--- config.mk ---
export PLATFORM = ihp-sg13g2
export DESIGN_NAME = alu_op_sequencer
export DESIGN_NICKNAME = d
export VERILOG_FILES = /design/src/rtl/alu_op_sequencer.sv
export SDC_FILE = /design/constraint.sdc
export NUM_CORES = 1
export LEC_CHECK = 0
export BUFFER_PORTS_ARGS = -buffer_cell sg13g2_buf_4
export CORE_UTILIZATION = 26
export CTS_CLUSTER_DIAMETER = 150
export DETAILED_ROUTE_END_ITERATION = 7
export GPL_ROUTABILITY_DRIVEN = 1
export GPL_TIMING_DRIVEN = 0
export PLACE_DENSITY = 0.55
export SETUP_SLACK_MARGIN = 0.5
export SLEW_MARGIN = 25
export SYNTH_ARGS = -nofsm -noshare
export SYNTH_HDL_FRONTEND = slang
export SYNTH_SLANG_ARGS = --single-unit
--- constraint.sdc ---
create_clock -name clk -period 2 [get_ports clk]
set_clock_uncertainty 0.15 [all_clocks]
set_input_delay 0.2 -clock clk [delete_from_list [all_inputs] [get_ports clk]]
set_output_delay 0.2 -clock clk [all_outputs]
set_load 0.01 [all_outputs]
--- src/rtl/alu_op_sequencer.sv ---
// alu_op_sequencer: requester-side controller for the 8-bit registered ALU.
// Takes one operation at a time on a valid/ready request port. It issues the
// operation to the ALU with a single-cycle alu_start and waits ALU_LATENCY
// cycles. It then captures alu_result and presents it on a valid/ready
// response port. Only one operation is in flight, and there is no reordering.
//
// Ports:
//   clk, rst_n                  clock, asynchronous active-low reset
//   req_valid/req_ready         request handshake
//   req_a/req_b/req_op          request operands and opcode (00 ADD, 01 SUB, 10 AND, 11 OR)
//   alu_start                   one-cycle ALU enable
//   alu_a/alu_b/alu_opcode      operands/opcode held towards the ALU
//   alu_result                  ALU result, valid ALU_LATENCY cycles after alu_start
//   rsp_valid/rsp_ready         response handshake
//   rsp_data/rsp_op             captured result and its opcode
//   busy                        high whenever the sequencer is not idle
//   op_count                    number of handed-off responses (wraps)
module alu_op_sequencer #(
   parameter int unsigned DATA_W      = 8,
   parameter int unsigned ALU_LATENCY = 1,   // legal range 1..15
   parameter int unsigned CNT_W       = 16
) (
   input  logic              clk,
   input  logic              rst_n,
   input  logic              req_valid,
   output logic              req_ready,
   input  logic [DATA_W-1:0] req_a,
   input  logic [DATA_W-1:0] req_b,
   input  logic [1:0]        req_op,
   output logic              alu_start,
   output logic [DATA_W-1:0] alu_a,
   output logic [DATA_W-1:0] alu_b,
   output logic [1:0]        alu_opcode,
   input  logic [DATA_W-1:0] alu_result,
   output logic              rsp_valid,
   input  logic              rsp_ready,
   output logic [DATA_W-1:0] rsp_data,
   output logic [1:0]        rsp_op,
   output logic              busy,
   output logic [CNT_W-1:0]  op_count
);

   localparam int unsigned WAIT_W = 4;

   typedef enum logic [1:0] {
      S_IDLE  = 2'd0,
      S_ISSUE = 2'd1,
      S_WAIT  = 2'd2,
      S_RESP  = 2'd3
   } state_t;

   state_t            state;
   state_t            state_nxt;
   logic [WAIT_W-1:0] wait_cnt;
   logic              ready_q;
   logic              accept_c;
   logic              wait_done_c;
   logic              rsp_done_c;

   // ready_q resets high. Gating it with rst_n keeps req_ready low while reset
   // is asserted and lets it rise as soon as reset is released.
   assign req_ready   = ready_q & rst_n;
   assign accept_c    = req_valid & req_ready;
   assign wait_done_c = (state == S_WAIT) && (wait_cnt == '0);
   assign rsp_done_c  = (state == S_RESP) && rsp_ready;

   // State register
   always_ff @(posedge clk or negedge rst_n) begin
      if (!rst_n) begin
         state <= S_IDLE;
      end else begin
         state <= state_nxt;
      end
   end

   // Next-state logic
   always_comb begin
      state_nxt = state;
      case (state)
         S_IDLE:  if (accept_c)    state_nxt = S_ISSUE;
         S_ISSUE:                  state_nxt = S_WAIT;
         S_WAIT:  if (wait_done_c) state_nxt = S_RESP;
         S_RESP:  if (rsp_done_c)  state_nxt = S_IDLE;
         default:                  state_nxt = S_IDLE;
      endcase
   end

   // Status outputs are registered from the next state so that they line up with the state register
   always_ff @(posedge clk or negedge rst_n) begin
      if (!rst_n) begin
         ready_q   <= 1'b1;
         alu_start <= 1'b0;
         busy      <= 1'b0;
         rsp_valid <= 1'b0;
      end else begin
         ready_q   <= (state_nxt == S_IDLE);
         alu_start <= (state_nxt == S_ISSUE);
         busy      <= (state_nxt != S_IDLE);
         rsp_valid <= (state_nxt == S_RESP);
      end
   end

   // Operand latch: changes only when a request is accepted
   always_ff @(posedge clk or negedge rst_n) begin
      if (!rst_n) begin
         alu_a      <= '0;
         alu_b      <= '0;
         alu_opcode <= 2'b00;
      end else if (accept_c) begin
         alu_a      <= req_a;
         alu_b      <= req_b;
         alu_opcode <= req_op;
      end
   end

   // Latency counter: loaded in ISSUE and counts down to zero during WAIT
   always_ff @(posedge clk or negedge rst_n) begin
      if (!rst_n) begin
         wait_cnt <= '0;
      end else if (state == S_ISSUE) begin
         wait_cnt <= WAIT_W'(ALU_LATENCY - 1);
      end else if ((state == S_WAIT) && (wait_cnt != '0)) begin
         wait_cnt <= wait_cnt - WAIT_W'(1);
      end
   end

   // Response capture: holds until the next capture, including after the handshake
   always_ff @(posedge clk or negedge rst_n) begin
      if (!rst_n) begin
         rsp_data <= '0;
         rsp_op   <= 2'b00;
      end else if (wait_done_c) begin
         rsp_data <= alu_result;
         rsp_op   <= alu_opcode;
      end
   end

   // Completed-operation counter: wraps naturally at 2^CNT_W
   always_ff @(posedge clk or negedge rst_n) begin
      if (!rst_n) begin
         op_count <= '0;
      end else if (rsp_done_c) begin
         op_count <= op_count + CNT_W'(1);
      end
   end

endmodule

--- ihp-sg13g2_excerpts/config.mk ---
# Excerpt of ihp-sg13g2/config.mk
# The design's config.mk overrides what is set with ?=.
export DONT_USE_CELLS += \
sg13g2_lgcp_1 \
sg13g2_sighold \
sg13g2_slgcp_1 \
sg13g2_dfrbp_2
export CORE_MARGIN ?= 17.5
export PLACE_DENSITY ?= 0.65
export MIN_ROUTING_LAYER    ?= Metal2
export MAX_ROUTING_LAYER    ?= Metal5
--- ihp-sg13g2_excerpts/tech.lef ---
# Excerpt of ihp-sg13g2/lef/sg13g2_tech.lef
LAYER Metal2
  TYPE ROUTING ;
  DIRECTION VERTICAL ;
  PITCH 0.48 ;
  WIDTH 0.20 ;
END Metal2
LAYER Metal3
  TYPE ROUTING ;
  DIRECTION HORIZONTAL ;
  PITCH 0.42 ;
  WIDTH 0.20 ;
END Metal3
LAYER Metal4
  TYPE ROUTING ;
  DIRECTION VERTICAL ;
  PITCH 0.48 ;
  WIDTH 0.20 ;
END Metal4
LAYER Metal5
  TYPE ROUTING ;
  DIRECTION HORIZONTAL ;
  PITCH 0.42 ;
  WIDTH 0.20 ;
END Metal5
# Excerpt of ihp-sg13g2/lef/sg13g2_stdcell.lef
SITE CoreSite
  CLASS CORE ;
  SIZE 0.48 BY 3.78 ;
END CoreSite
--- ihp-sg13g2_excerpts/setRC.tcl ---
# Excerpt of ihp-sg13g2/setRC.tcl
# Resistance in kohm and capacitance in pF, per um of wire. Final timing uses extracted values instead.
set_layer_rc -layer Metal2 -resistance 2.53519E-03 -capacitance 1.69121E-04
set_layer_rc -layer Metal3 -resistance 1.54329E-03 -capacitance 1.82832E-04
set_layer_rc -layer Metal4 -resistance 6.31424E-04 -capacitance 1.66454E-04
set_layer_rc -layer Metal5 -resistance 6.84051E-04 -capacitance 8.57431E-05
set_wire_rc -signal -resistance 2.07259E-03 -capacitance 1.73072E-04
set_wire_rc -clock -resistance 2.48603E-03 -capacitance 1.44812E-04
--- ihp-sg13g2_excerpts/cells.lib ---
/* An excerpt, not the whole library; the values are those that the flow read. Cells: for some kinds
   of gate, the type with the most instances after synthesis (run 1). It also covers part of the
   worst setup path after synthesis (run 1). Some of that path's arcs have their delay table, with
   only the index points near the path's slews and loads. Of an arc's conditions, only those that
   set its delay on the path are kept. Other cells, attributes and tables are omitted. */
/* ihp-sg13g2/lib/sg13g2_stdcell_typ_1p20V_25C.lib */
library (sg13g2_stdcell_typ_1p20V_25C) {
  delay_model : table_lookup;
  capacitive_load_unit (1,pf);
  leakage_power_unit : "1pW";
  time_unit : "1ns";
  voltage_unit : "1V";
  nom_temperature : 25;
  nom_voltage : 1.2;
  operating_conditions (sg13g2_stdcell_typ_1p20V_25C) {
    process : 1;
    temperature : 25;
    voltage : 1.2;
  }
  lu_table_template (TIMING_DELAY_7x7ds1) {
    variable_1 : input_net_transition;
    variable_2 : total_output_net_capacitance;
  }
  cell (sg13g2_and4_1) {
    area : 14.5152;
    pin (X) {
      direction : "output";
      function : "(A*B*C*D)";
      timing () {
        related_pin : "D";
        timing_sense : positive_unate;
        timing_type : combinational;
        cell_rise (TIMING_DELAY_7x7ds1) {
          index_1 ("0.174, 0.3294");
          index_2 ("0.001, 0.0234");
          values ( \
            "0.188147, 0.272422", \
            "0.219707, 0.306693" \
          );
        }
      }
    }
    pin (A) {
      direction : "input";
      capacitance : 0.00236977;
    }
    pin (B) {
      direction : "input";
      capacitance : 0.00249579;
    }
    pin (C) {
      direction : "input";
      capacitance : 0.00249119;
    }
    pin (D) {
      direction : "input";
      capacitance : 0.00249915;
    }
  }
  cell (sg13g2_buf_8) {
    area : 23.5872;
    pin (X) {
      direction : "output";
      function : "A";
      timing () {
        related_pin : "A";
        timing_sense : positive_unate;
        timing_type : combinational;
        cell_rise (TIMING_DELAY_7x7ds1) {
          index_1 ("0.0186, 0.0966");
          index_2 ("0.001, 0.1872, 0.312");
          values ( \
            "0.0558704, 0.128711, 0.172578", \
            "0.0936785, 0.167695, 0.211413" \
          );
        }
      }
    }
    pin (A) {
      direction : "input";
      capacitance : 0.00856578;
    }
  }
  cell (sg13g2_dfrbpq_1) {
    area : 48.9888;
    cell_leakage_power : 510.516;
    pin (Q) {
      direction : "output";
      function : "IQ";
      timing () {
        related_pin : "CLK";
        timing_sense : non_unate;
        timing_type : rising_edge;
        cell_rise (TIMING_DELAY_7x7ds1) {
          index_1 ("0.0186, 0.0966");
          index_2 ("0.001, 0.0234");
          values ( \
            "0.156312, 0.221556", \
            "0.193883, 0.259702" \
          );
        }
      }
    }
    pin (CLK) {
      direction : "input";
      capacitance : 0.00276968;
    }
    pin (D) {
      direction : "input";
      capacitance : 0.00141962;
    }
    pin (RESET_B) {
      direction : "input";
      capacitance : 0.00508666;
    }
    ff (IQ,IQN) {
      clear : "RESET_B'";
      clocked_on : "CLK";
      next_state : "D";
    }
  }
  cell (sg13g2_mux2_1) {
    area : 18.144;
    cell_leakage_power : 246.339;
    pin (X) {
      direction : "output";
      function : "(!S*A0)+(S*A1)";
    }
    pin (A0) {
      direction : "input";
      capacitance : 0.00278055;
    }
    pin (A1) {
      direction : "input";
      capacitance : 0.00288461;
    }
    pin (S) {
      direction : "input";
      capacitance : 0.00505031;
    }
  }
  cell (sg13g2_nand4_1) {
    area : 10.8864;
    pin (Y) {
      direction : "output";
      function : "!(A*B*C*D)";
      timing () {
        related_pin : "C";
        timing_sense : negative_unate;
        timing_type : combinational;
        cell_fall (TIMING_DELAY_7x7ds1) {
          index_1 ("0.0186, 0.0966");
          index_2 ("0.001, 0.0234");
          values ( \
            "0.0791897, 0.257114", \
            "0.10484, 0.287102" \
          );
        }
      }
    }
    pin (A) {
      direction : "input";
      capacitance : 0.00287103;
    }
    pin (B) {
      direction : "input";
      capacitance : 0.00301034;
    }
    pin (C) {
      direction : "input";
      capacitance : 0.00302907;
    }
    pin (D) {
      direction : "input";
      capacitance : 0.00299934;
    }
  }
  cell (sg13g2_nor3_2) {
    area : 16.3296;
    pin (Y) {
      direction : "output";
      function : "!(A+B+C)";
      timing () {
        related_pin : "A";
        timing_sense : negative_unate;
        timing_type : combinational;
        cell_rise (TIMING_DELAY_7x7ds1) {
          index_1 ("0.0186, 0.0966, 0.174");
          index_2 ("0.001, 0.0468, 0.078");
          values ( \
            "0.0698204, 0.274513, 0.411829", \
            "0.0948904, 0.301871, 0.439684", \
            "0.109775, 0.323608, 0.461461" \
          );
        }
      }
    }
    pin (A) {
      direction : "input";
      capacitance : 0.00575969;
    }
    pin (B) {
      direction : "input";
      capacitance : 0.0057518;
    }
    pin (C) {
      direction : "input";
      capacitance : 0.00557185;
    }
  }
  cell (sg13g2_xnor2_1) {
    area : 14.5152;
    cell_leakage_power : 194.767;
    pin (Y) {
      direction : "output";
      function : "!(A^B)";
    }
    pin (A) {
      direction : "input";
      capacitance : 0.00562179;
    }
    pin (B) {
      direction : "input";
      capacitance : 0.00508831;
    }
  }
  cell (sg13g2_xor2_1) {
    area : 14.5152;
    pin (X) {
      direction : "output";
      function : "(A^B)";
      timing () {
        related_pin : "B";
        timing_sense : positive_unate;
        timing_type : combinational;
        when : "!A";
        cell_rise (TIMING_DELAY_7x7ds1) {
          index_1 ("0.0186, 0.0966, 0.174");
          index_2 ("0.001, 0.0234, 0.039");
          values ( \
            "0.0748588, 0.203347, 0.292217", \
            "0.106176, 0.236836, 0.326459", \
            "0.127468, 0.258204, 0.347816" \
          );
        }
      }
    }
    pin (A) {
      direction : "input";
      capacitance : 0.00574527;
    }
    pin (B) {
      direction : "input";
      capacitance : 0.00513561;
    }
  }
}
# The excerpt's cells in the synthesized netlist (run 1)
synth_cell_usage:
  columns: ["lib_cell", "count", "total_area_um2"]
  rows:
  - ["dfrbpq_1", 54, 2645.4]
  - ["mux2_1", 28, 508.0]
  - ["xnor2_1", 12, 174.2]
  - ["nand4_1", 5, 54.4]
  - ["xor2_1", 4, 58.1]
  - ["and4_1", 2, 29.0]
  - ["buf_8", 1, 23.6]
  - ["nor3_2", 1, 16.3]
  - ["other types (14)", 52, 437.2]
  - ["all cells", 159, 3946.2]

# Slew, load and delay along the worst setup path after synthesis (run 1)
# No wires, ideal clock.
synth_launch:
  kind: "register -> register"
  launch_clock_arrival_ns: 0.0000
synth_path_arcs:
  columns: ["lib_cell", "arc", "edges", "input_slew_ns", "fanout", "output_load_pF", "arc_delay_ns"]
  rows:
  - ["dfrbpq_1", "CLK to Q", "rise to rise", 0.0000, 1, 0.0087, 0.1698]
  - ["buf_8", "A to X", "rise to rise", 0.0467, 9, 0.0268, 0.0796]
  - ["nand4_1", "C to Y", "rise to fall", 0.0280, 2, 0.0089, 0.1452]
  - ["nor3_2", "A to Y", "fall to rise", 0.1427, 9, 0.0292, 0.2336]
  - ["and4_1", "D to X", "rise to rise", 0.2213, 1, 0.0052, 0.2138]
  - ["xor2_1", "B to X", "rise to rise", 0.0492, 1, 0.0014, 0.0895]
synth_capture:
  arrival_time_ns: 0.9315
  required_time_ns: 1.7263
  path_slack_ns: 0.7947

==> flow_summary.yaml, run 1 <==
sta:
  setup_slack_ns: 0.611
  setup_viol: 0
  report.final.hold_viol_count: 0
  fanout_violations: 0
  finalCritPeriodShare: 0.695
  rsz0062_at_grt: "no"
  holdWs_ns: 0.0640
  fmax_ghz: 0.720
  slew_headroom: 0.906
  tightest_slew_ns: 0.236
  period_minus_slack_ns: 1.39
  maxSlewViolCount: 0
detailed_routing:
  detail_route.wl_per_cell_um: 27.4
  ant_nets: 0
  wl_metal2_mm: 4.19
  drt_iter0_drc: 21
  route.metal4.wl_um: 0
  drcViolationCount: 0
  highest-signal-layer: "Metal3"
  via_per_inst: 5.28
  dr.pass1.iters: 2
  routed-wl-metal3_mm: 3.87
  drt-total-wl_mm: 8.06
  vias: 1552
global_route:
  grt_pass1_wl_mm: 12.2
  grt_max_degree: 9
  antenna_found_initial: 0
  grt_overflow: 0
  grtUsageTotal: 0.0445
  grt_pass1_vias: 1756
clock_tree:
  cts_tree: "done"
  clkLatencyLatePin_ns: 0.23
  cts.reportedPaths.clkPinSlew_ns: 0.05
  cts_buffer_depth: 2
  cts_sinks: 54
  cts-buffers-inserted: 9
  root_buffer: "buf_4"
  htreeDepth: 3
die:
  core.rowCount: 32
  start_util: 0.266
  pin_count: 78
  tap_cells: 0
  die_area_um2: 25000
  core_area_um2: 14900
  fp.dieW_um: 158
  die_h_um: 158
worst_setup_path:
  worstSetupPathType: "primary input to flop"
  cp-end-kind: "flop"
  worstReg2RegStart: "state[1]$_DFF_PN0_"
  worst-endpoint-required_ns: 1.97
  path_max_fanout: 8
  critPathArrivalTime_ns: 1.36
  rrSetupSlack_ns: 0.63
  setup.worst_path.start_class: "primary input"
  crit_path_end: "alu_a[4]$_DFFE_PN0P_"
  rr_worst_depth: 7
  reg2reg_to: "op_count[10]$_DFFE_PN0P_"
  startpoint: "rst_n"
outcome:
  status: "complete, no violations"
hold_path:
  hp-class: "primary input to flop"
finish:
  n_antenna_cell: 0
  num-fill-cells: 890
  post-route-util: 0.396
  drive_above_1_share: 0.347
  multiInputGateArea_um2: 1240
  stdcell_count: 294
  layout-area-overhead-vs-synth_pct: 49.1
  seqCellArea_um2: 2650
  final_nets: 324
synthesis:
  synth_top_area_cell: "dfrbpq_1"
  syn_area_um2: 3950
  synth_seq_area_share: 0.670
  ys_warn_count: 1
  ys_seq_elements: 54
  yosys-top-cells-area: "dfrbpq_1, mux2_1, xnor2_1"
  synth_top_cell_area_share: 0.670
  synth.net_count: 189
  synth_cell_types: 22
  synth_cells: 159
  syn-mean-instance-area_um2: 24.8
job:
  drv.max_cap_violation_count: 0
placed_design:
  globalplace.congestion: 0.497
  hpwl_mm: 6.11
  pre_cts_slack_ns: -0.571
  portBuffers: 77
  place_inst: 251
pwr:
  vdd_ir_drop_max_uv: 9490
  p_per_area_nw_per_um2: 605
  p_leak_uw: 0.613
  p_total_uw: 3560
logic make-up (layout without fill, tap and decap cells):
| logic type | count (synthesis) | count (layout) | share of synthesized area |
|---|---|---|---|
| XOR/XNOR | 16 | 16 | 0.0589 |
| flip-flops | 54 | 54 | 0.670 |
| buffers and inverters | 8 | 143 | 0.0184 |
| AO/OA/AOI/OAI | 6 | 6 | 0.0147 |
| multiplexers | 28 | 28 | 0.129 |
| AND/OR/NAND/NOR | 47 | 47 | 0.109 |
placed cells by master, fill, tap and decap left out, types with 2 or more instances in the layout:
cell / netlist / routed
and4_1: 2 / 2
dfrbpq_1: 54 / 54
nor2_1: 7 / 7
nand2_1: 10 / 9
xor2_1: 4 / 4
mux2_1: 28 / 28
inv_1: 4 / 6
or2_1: 3 / 3
buf_8: 1 / 5
buf_1: 0 / 11
and2_1: 3 / 3
xnor2_1: 12 / 12
a22oi_1: 2 / 2
dlygate4sd3_1: 0 / 27
nor3_1: 2 / 2
nand3_1: 7 / 7
nand2b_1: 3 / 3
nand4_1: 5 / 5
buf_4: 0 / 88
o21ai_1: 4 / 4
buf_2: 3 / 6
per-stage QoR:
step                TNS, ns  area [um^2]
finish                    0         5880
detailed placement    -6.60         5170
floorplan                 0         3950
global placement          0         5060
CTS                       0         5720
global route              0         5880
layer usage:
metal / vias to the layer above / global-route usage
Metal5: - / 0
Metal4: 0 / 0
Metal3: 0 / 0.0773
Metal2: 692 / 0.103
Metal1: 860 / -
final cells by class:
cell class | instances | share of cell area
flip-flops and latches | 54 | 0.450
repair buffers | 124 | 0.304
multi-input cells | 97 | 0.210
clock buffers | 9 | 0.0222
plain buffers | 4 | 0.00863
inverters | 4 | 0.00370
clock inverters | 2 | 0.00185
critical path: stages:
cell	delay [ns]
buf_4	0.06
buf_2	0.10
buf_8	0.09
buf_8	0.09
buf_8	0.09
nor2b_2	0.12
nand2_2	0.06
buf_2	0.09
buf_4	0.11
buf_2	0.11
buf_8	0.10
mux2_1	0.13
worst min-delay path by stage:
stage                                          end  slack (ns)  depth (start not counted)                startpoint
after floorplan            wait_cnt[3]$_DFFE_PN0P_        0.11                          2   wait_cnt[3]$_DFFE_PN0P_
after global placement    op_count[15]$_DFFE_PN0P_        0.13                          1  op_count[15]$_DFFE_PN0P_
after detailed placement  op_count[15]$_DFFE_PN0P_        0.13                          1  op_count[15]$_DFFE_PN0P_
after CTS                  rsp_data[0]$_DFFE_PN0P_       0.002                          2             alu_result[0]
after global routing           rsp_valid$_DFF_PN0_        0.05                          3                 rsp_ready
final                          rsp_valid$_DFF_PN0_        0.06                          3                 rsp_ready
where the power goes:
part,internal (uW),switching (uW)
clock network,169,233
registers,1970,157
logic,666,363
total,2810,753
flip-flops by register name, indices dropped and copies added, names as in the netlist, 2 cells and up:
name and flops:
wait_cnt 4, alu_a 8, rsp_data 8, state 2, rsp_op 2, alu_b 8, alu_opcode 2, op_count 16
synth_stat cells (all sizes together):
master / count
a22oi: 2
and2: 3
and3: 1
and4: 2
buf: 4
dfrbpq: 54
inv: 4
mux2: 28
nand2: 10
nand2b: 3
nand3: 7
nand3b: 1
nand4: 5
nor2: 7
nor2b: 2
nor3: 3
o21ai: 4
or2: 3
xnor2: 12
xor2: 4
repair_timing:
item                                    CTS  global route
setup buffers                             3             2
pin swaps                                 1             2
resized for setup                        17             3
endpoints found under the hold margin    19             8
hold buffers                             19             8
endpoints found under the setup margin   33            15
No activity file was read; power rests on OpenSTA's default activity.
==> inputs of run 2 (changes only) <==
- PLACE_DENSITY: 0.55 -> 0.56
- clock period: 2 -> 1.2 ns (I/O delays scaled with it)
==> flow_summary.yaml, run 2 (synthesized netlist as in run 1, its figures left out) <==
finish:
  post-route-util: 0.498
  n_antenna_cell: 0
  drive_above_1_share: 0.510
  final_common_cell: "buf_1"
  multiInputGateArea_um2: 1280
  seqCellArea_um2: 2740
  regMostFlops: "op_count"
  final_nets: 390
  largest_reg_flops: 16
  layout-area-overhead-vs-synth_pct: 87.4
  mostFrequentLayoutCells: "buf_1, buf_8, dfrbpq_2"
  num-fill-cells: 810
clock_tree:
  cts_buffer_depth: 2
  cts-buffers-inserted: 9
  clkLatencyLatePin_ns: 0.23
  htreeDepth: 3
  cts_tree: "done"
  cts_hold_buffers: 26
  cts.reportedPaths.clkPinSlew_ns: 0.05
  root_buffer: "buf_4"
  cts_sinks: 54
sta:
  report.final.hold_viol_count: 5
  tightest_slew_ns: 0.239
  fmax_ghz: 0.787
  setup_viol: 12
  finalCritPeriodShare: 1.06
  rsz0062_at_grt: "yes"
  setup_slack_ns: -0.0702
  holdWs_ns: -0.0807
  maxSlewViolCount: 0
  fanout_violations: 0
  slew_headroom: 0.905
  tns_ns: -0.399
  period_minus_slack_ns: 1.27
die:
  start_util: 0.266
  tap_cells: 0
  die_area_um2: 25000
  die_h_um: 158
  fp.dieW_um: 158
  core.rowCount: 32
  pin_count: 78
  core_area_um2: 14900
detailed_routing:
  via_per_inst: 4.83
  dr.pass1.iters: 4
  drt-total-wl_mm: 9.38
  route.metal4.wl_um: 28
  routed-wl-metal3_mm: 3.91
  drcViolationCount: 0
  detail_route.wl_per_cell_um: 25.7
  drt_iter0_drc: 55
  wl_metal2_mm: 5.44
  vias: 1762
  ant_nets: 0
outcome:
  status: "finished with violations"
  violations: "negative hold slack, negative setup slack"
worst_setup_path:
  worst-endpoint-required_ns: 1.17
  reg2reg_to: "op_count[10]$_DFFE_PN0P_"
  crit_chain: "buf_8 > buf_16 > nand4_1 > buf_2 > nor3_2 > buf_8 > and4_1 > xor2_1"
  cp.buffers_inverters: 4
  rrSetupSlack_ns: -0.07
  cp_common_cell: "buf_8"
  worstReg2RegStart: "state[1]$_DFF_PN0_"
  critPathArrivalTime_ns: 1.24
  critPathTopFamily: "buffers and inverters"
  setup.worst_path.start_class: "flop"
  path_max_fanout: 7
  rr_worst_depth: 8
  cp-end-kind: "flop"
  critPathMaxStageDelay_ns: 0.20
  cp_slowest_cell: "dfrbpq_2"
  path_depth: 8
  worstSetupPathType: "flop to flop"
hold_path:
  hp-class: "primary input to flop"
  hp-start: "req_valid"
  whs_endpoint: "alu_start$_DFF_PN0_"
  hold_depth: 3
pwr:
  vdd_ir_drop_max_uv: 10800
  p_total_uw: 7510
  p_leak_uw: 0.555
  p_per_area_nw_per_um2: 1010
placed_design:
  pre_cts_slack_ns: -0.826
  hpwl_mm: 6.13
  portBuffers: 77
  globalplace.congestion: 0.487
job:
  drv.max_cap_violation_count: 0
global_route:
  grt_pass1_vias: 1970
  grt_max_degree: 9
  grt_overflow: 0
  antenna_found_initial: 0
  grt_pass1_wl_mm: 14.1
  grtUsageTotal: 0.0516
==> run 2: cell count changes in the layout (fill, tap and decap cells not counted), sizes merged <==
cell         previous run  this run
buf                   110       182
dlygate4sd3            27        26
==> run 2: cell type report <==
cell class,instances,area share
timing repair buffer,190,0.416
inverter,4,0.00343
sequential,54,0.370
multi-input combinational,97,0.172
clock inverter,2,0.00147
buffer,4,0.0145
clock buffer,14,0.0226
==> run 2: what timing repair did <==
action / in CTS / in global routing
setup buffers: 51 / 22
hold endpoints to repair: 32 / 6
gates resized for setup: 143 / 21
gates cloned: 0 / 0
setup endpoints to repair: 141 / 118
pin swaps: 8 / 10
==> run 2: metrics by stage <==
step	hold WS (ns)	cell area, um^2	cells
6_report	-0.0807	7400	365
5_1_grt	-0.0930	7400	365
4_1_cts	-0.0892	7130	343
3_5_place_dp	0.128	5240	250
3_3_place_gp	0.124	5140	236
2_1_floorplan	0.0670	4020	159
==> run 2: worst max-delay path by stage <==
stage	startpoint	to	slack, ns
after global routing	state[1]$_DFF_PN0_	op_count[10]$_DFFE_PN0P_	-0.17
after detailed placement	rst_n	alu_a[7]$_DFFE_PN0P_	-0.83
after CTS	state[1]$_DFF_PN0_	op_count[10]$_DFFE_PN0P_	-0.06
final	state[1]$_DFF_PN0_	op_count[10]$_DFFE_PN0P_	-0.07
after floorplan	state[1]$_DFF_PN0_	op_count[10]$_DFFE_PN0P_	0.04
after global placement	rst_n	alu_a[2]$_DFFE_PN0P_	-0.18
==> run 2: tightest hold or removal path: cells and delay by family <==
family | cells | cell delay, ns
AND/OR/NAND/NOR | 1 | 0.06
buffers and inverters | 2 | 0.09
==> run 2: power breakdown <==
group          switching, uW  total, uW  internal, uW
Sequential               341       3740          3400
Clock                    392        721           329
Combinational            843       3040          2200
==> run 2: metal layers <==
layer,up-vias,share of wire,global-route usage
Metal4,0,0.0030,0
Metal5,-,0,0
Metal1,999,-,-
Metal3,6,0.42,0.0772
Metal2,757,0.58,0.136
==> inputs of run 3 (changes only) <==
- GPL_TIMING_DRIVEN: 0 -> default
==> flow_summary.yaml, run 3 (synthesized netlist as in run 1, its figures left out) <==
outcome:
  status: "finished with violations"
  violations: "negative hold slack"
die:
  pin_count: 78
  tap_cells: 0
  core.rowCount: 32
  fp.dieW_um: 158
  die_h_um: 158
  die_area_um2: 25000
  start_util: 0.266
  core_area_um2: 14900
clock_tree:
  root_buffer: "buf_4"
  cts_sinks: 54
  clkLatencyLatePin_ns: 0.23
  cts_hold_buffers: 26
  cts-buffers-inserted: 9
  cts_buffer_depth: 2
  cts_tree: "done"
  cts.reportedPaths.clkPinSlew_ns: 0.05
  htreeDepth: 3
global_route:
  antenna_found_initial: 0
  grt_util_metal4: 0
  grt_overflow: 0
  grtUsageTotal: 0.0493
  grt_use_metal3: 0.0757
  grt_pass1_wl_mm: 13.6
  grt_util_metal2: 0.127
  grt_pass1_vias: 1927
  globalRoute.busiestLayer: "Metal2"
  grt_max_degree: 9
finish:
  stdcell_count: 363
  final_nets: 388
  drive_above_1_share: 0.507
  num-fill-cells: 853
  n_antenna_cell: 0
  regMostFlops: "op_count"
  mostFrequentLayoutCells: "buf_1, buf_8, dfrbpq_2"
  final_common_cell: "buf_1"
  largest_reg_flops: 16
  layout-area-overhead-vs-synth_pct: 80.0
pwr:
  p_leak_uw: 0.562
  vdd_ir_drop_max_uv: 23200
  p_per_area_nw_per_um2: 1050
worst_setup_path:
  setup.worst_path.start_class: "flop"
  worst-endpoint-required_ns: 1.17
  startpoint: "state[1]$_DFF_PN0_"
  critPathArrivalTime_ns: 1.12
  path_max_fanout: 5
  rrSetupSlack_ns: 0.05
  reg2reg_to: "op_count[4]$_DFFE_PN0P_"
  worstReg2RegStart: "state[1]$_DFF_PN0_"
  rr_worst_depth: 6
  cp-end-kind: "flop"
  worstSetupPathType: "flop to flop"
  crit_path_end: "op_count[4]$_DFFE_PN0P_"
sta:
  maxSlewViolCount: 0
  report.final.hold_viol_count: 2
  fmax_ghz: 0.869
  tightest_slew_ns: 0.211
  finalCritPeriodShare: 0.959
  fanout_violations: 0
  holdWs_ns: -0.0185
  period_minus_slack_ns: 1.15
  setup_viol: 0
  slew_headroom: 0.916
  rsz0062_at_grt: "yes"
detailed_routing:
  drcViolationCount: 0
  detail_route.wl_per_cell_um: 24.7
  vias: 1723
  via_per_inst: 4.75
  drt-total-wl_mm: 8.96
  dr.pass1.iters: 4
  drt_iter0_drc: 65
  ant_nets: 0
hold_path:
  hp-class: "primary input to flop"
  hp-start: "rsp_ready"
placed_design:
  portBuffers: 77
  hpwl_mm: 6.01
  place_inst: 258
  globalplace.congestion: 0.496
job:
  drv.max_cap_violation_count: 0
==> run 3: cell types whose count changed in the layout (fill, tap and decap cells not counted), moves of 2 or more <==
cell | previous run | this run
buf_2 | 8 | 15
buf_16 | 8 | 0
dfrbpq_1 | 3 | 6
buf_4 | 44 | 42
dfrbpq_2 | 51 | 48
==> run 3: per-layer routing <==
metal   share of wire  wire (um)  vias up
Metal1              -          -      998
Metal4         0.0029         26        0
Metal5              0          0        -
Metal3           0.42       3790        6
Metal2           0.57       5140      719
==> run 3: repair_timing <==
action	CTS	global route
setup buffers	42	21
cloned	0	0
endpoints found under the hold margin	30	2
endpoints found under the setup margin	110	122
pin swaps	6	22
resized for setup	105	44
==> run 3: how the worst min path moves through the flow <==
stage / to / slack (ns) / cells past startpoint
4_1_cts: alu_start$_DFF_PN0_ / -0.08 / 3
3_5_place_dp: op_count[15]$_DFFE_PN0P_ / 0.13 / 1
2_1_floorplan: alu_a[0]$_DFFE_PN0P_ / 0.07 / 0
3_3_place_gp: op_count[15]$_DFFE_PN0P_ / 0.13 / 1
6_report: rsp_valid$_DFF_PN0_ / -0.02 / 3
5_1_grt: rsp_valid$_DFF_PN0_ / -0.04 / 3
==> run 3: report_power, final <==
part	internal, uW	switching [uW]
registers	3400	280
clock network	329	396
logic	2130	891
total	5860	1570
==> run 3: cell type report <==
class                           count  area, um^2  area share
Timing Repair Buffer              192        2880       0.405
Sequential cell                    54        2730       0.385
Multi-Input combinational cell     97        1280       0.181
Clock inverter                      2        10.9     0.00153
Clock buffer                       14         167      0.0235
Inverter                            4        30.8     0.00434
==> run 3: worst max-delay path, cell delays in order, from the launching register on <==
cell and delay [ns]:
dfrbpq_2 0.20, buf_2 0.08, buf_8 0.08, and3_2 0.15, nand4_1 0.14, or2_1 0.15
xnor2_1 0.09
==> run 3: per-stage QoR <==
stage / setup TNS [ns] / power, uW / setup WS, ns / utilization / instance area, um^2
after floorplan: 0 / 4290 / 0.0417 / - / 4020
after global placement: 0 / 5240 / 0.0282 / 0.353 / 5240
after detailed placement: 0 / 5240 / 0.0153 / 0.353 / 5240
after CTS: 0 / 7070 / 0.0645 / 0.451 / 6700
after global routing: -0.0794 / 7790 / -0.0317 / 0.478 / 7100
final: 0 / 7430 / 0.0494 / 0.478 / 7100
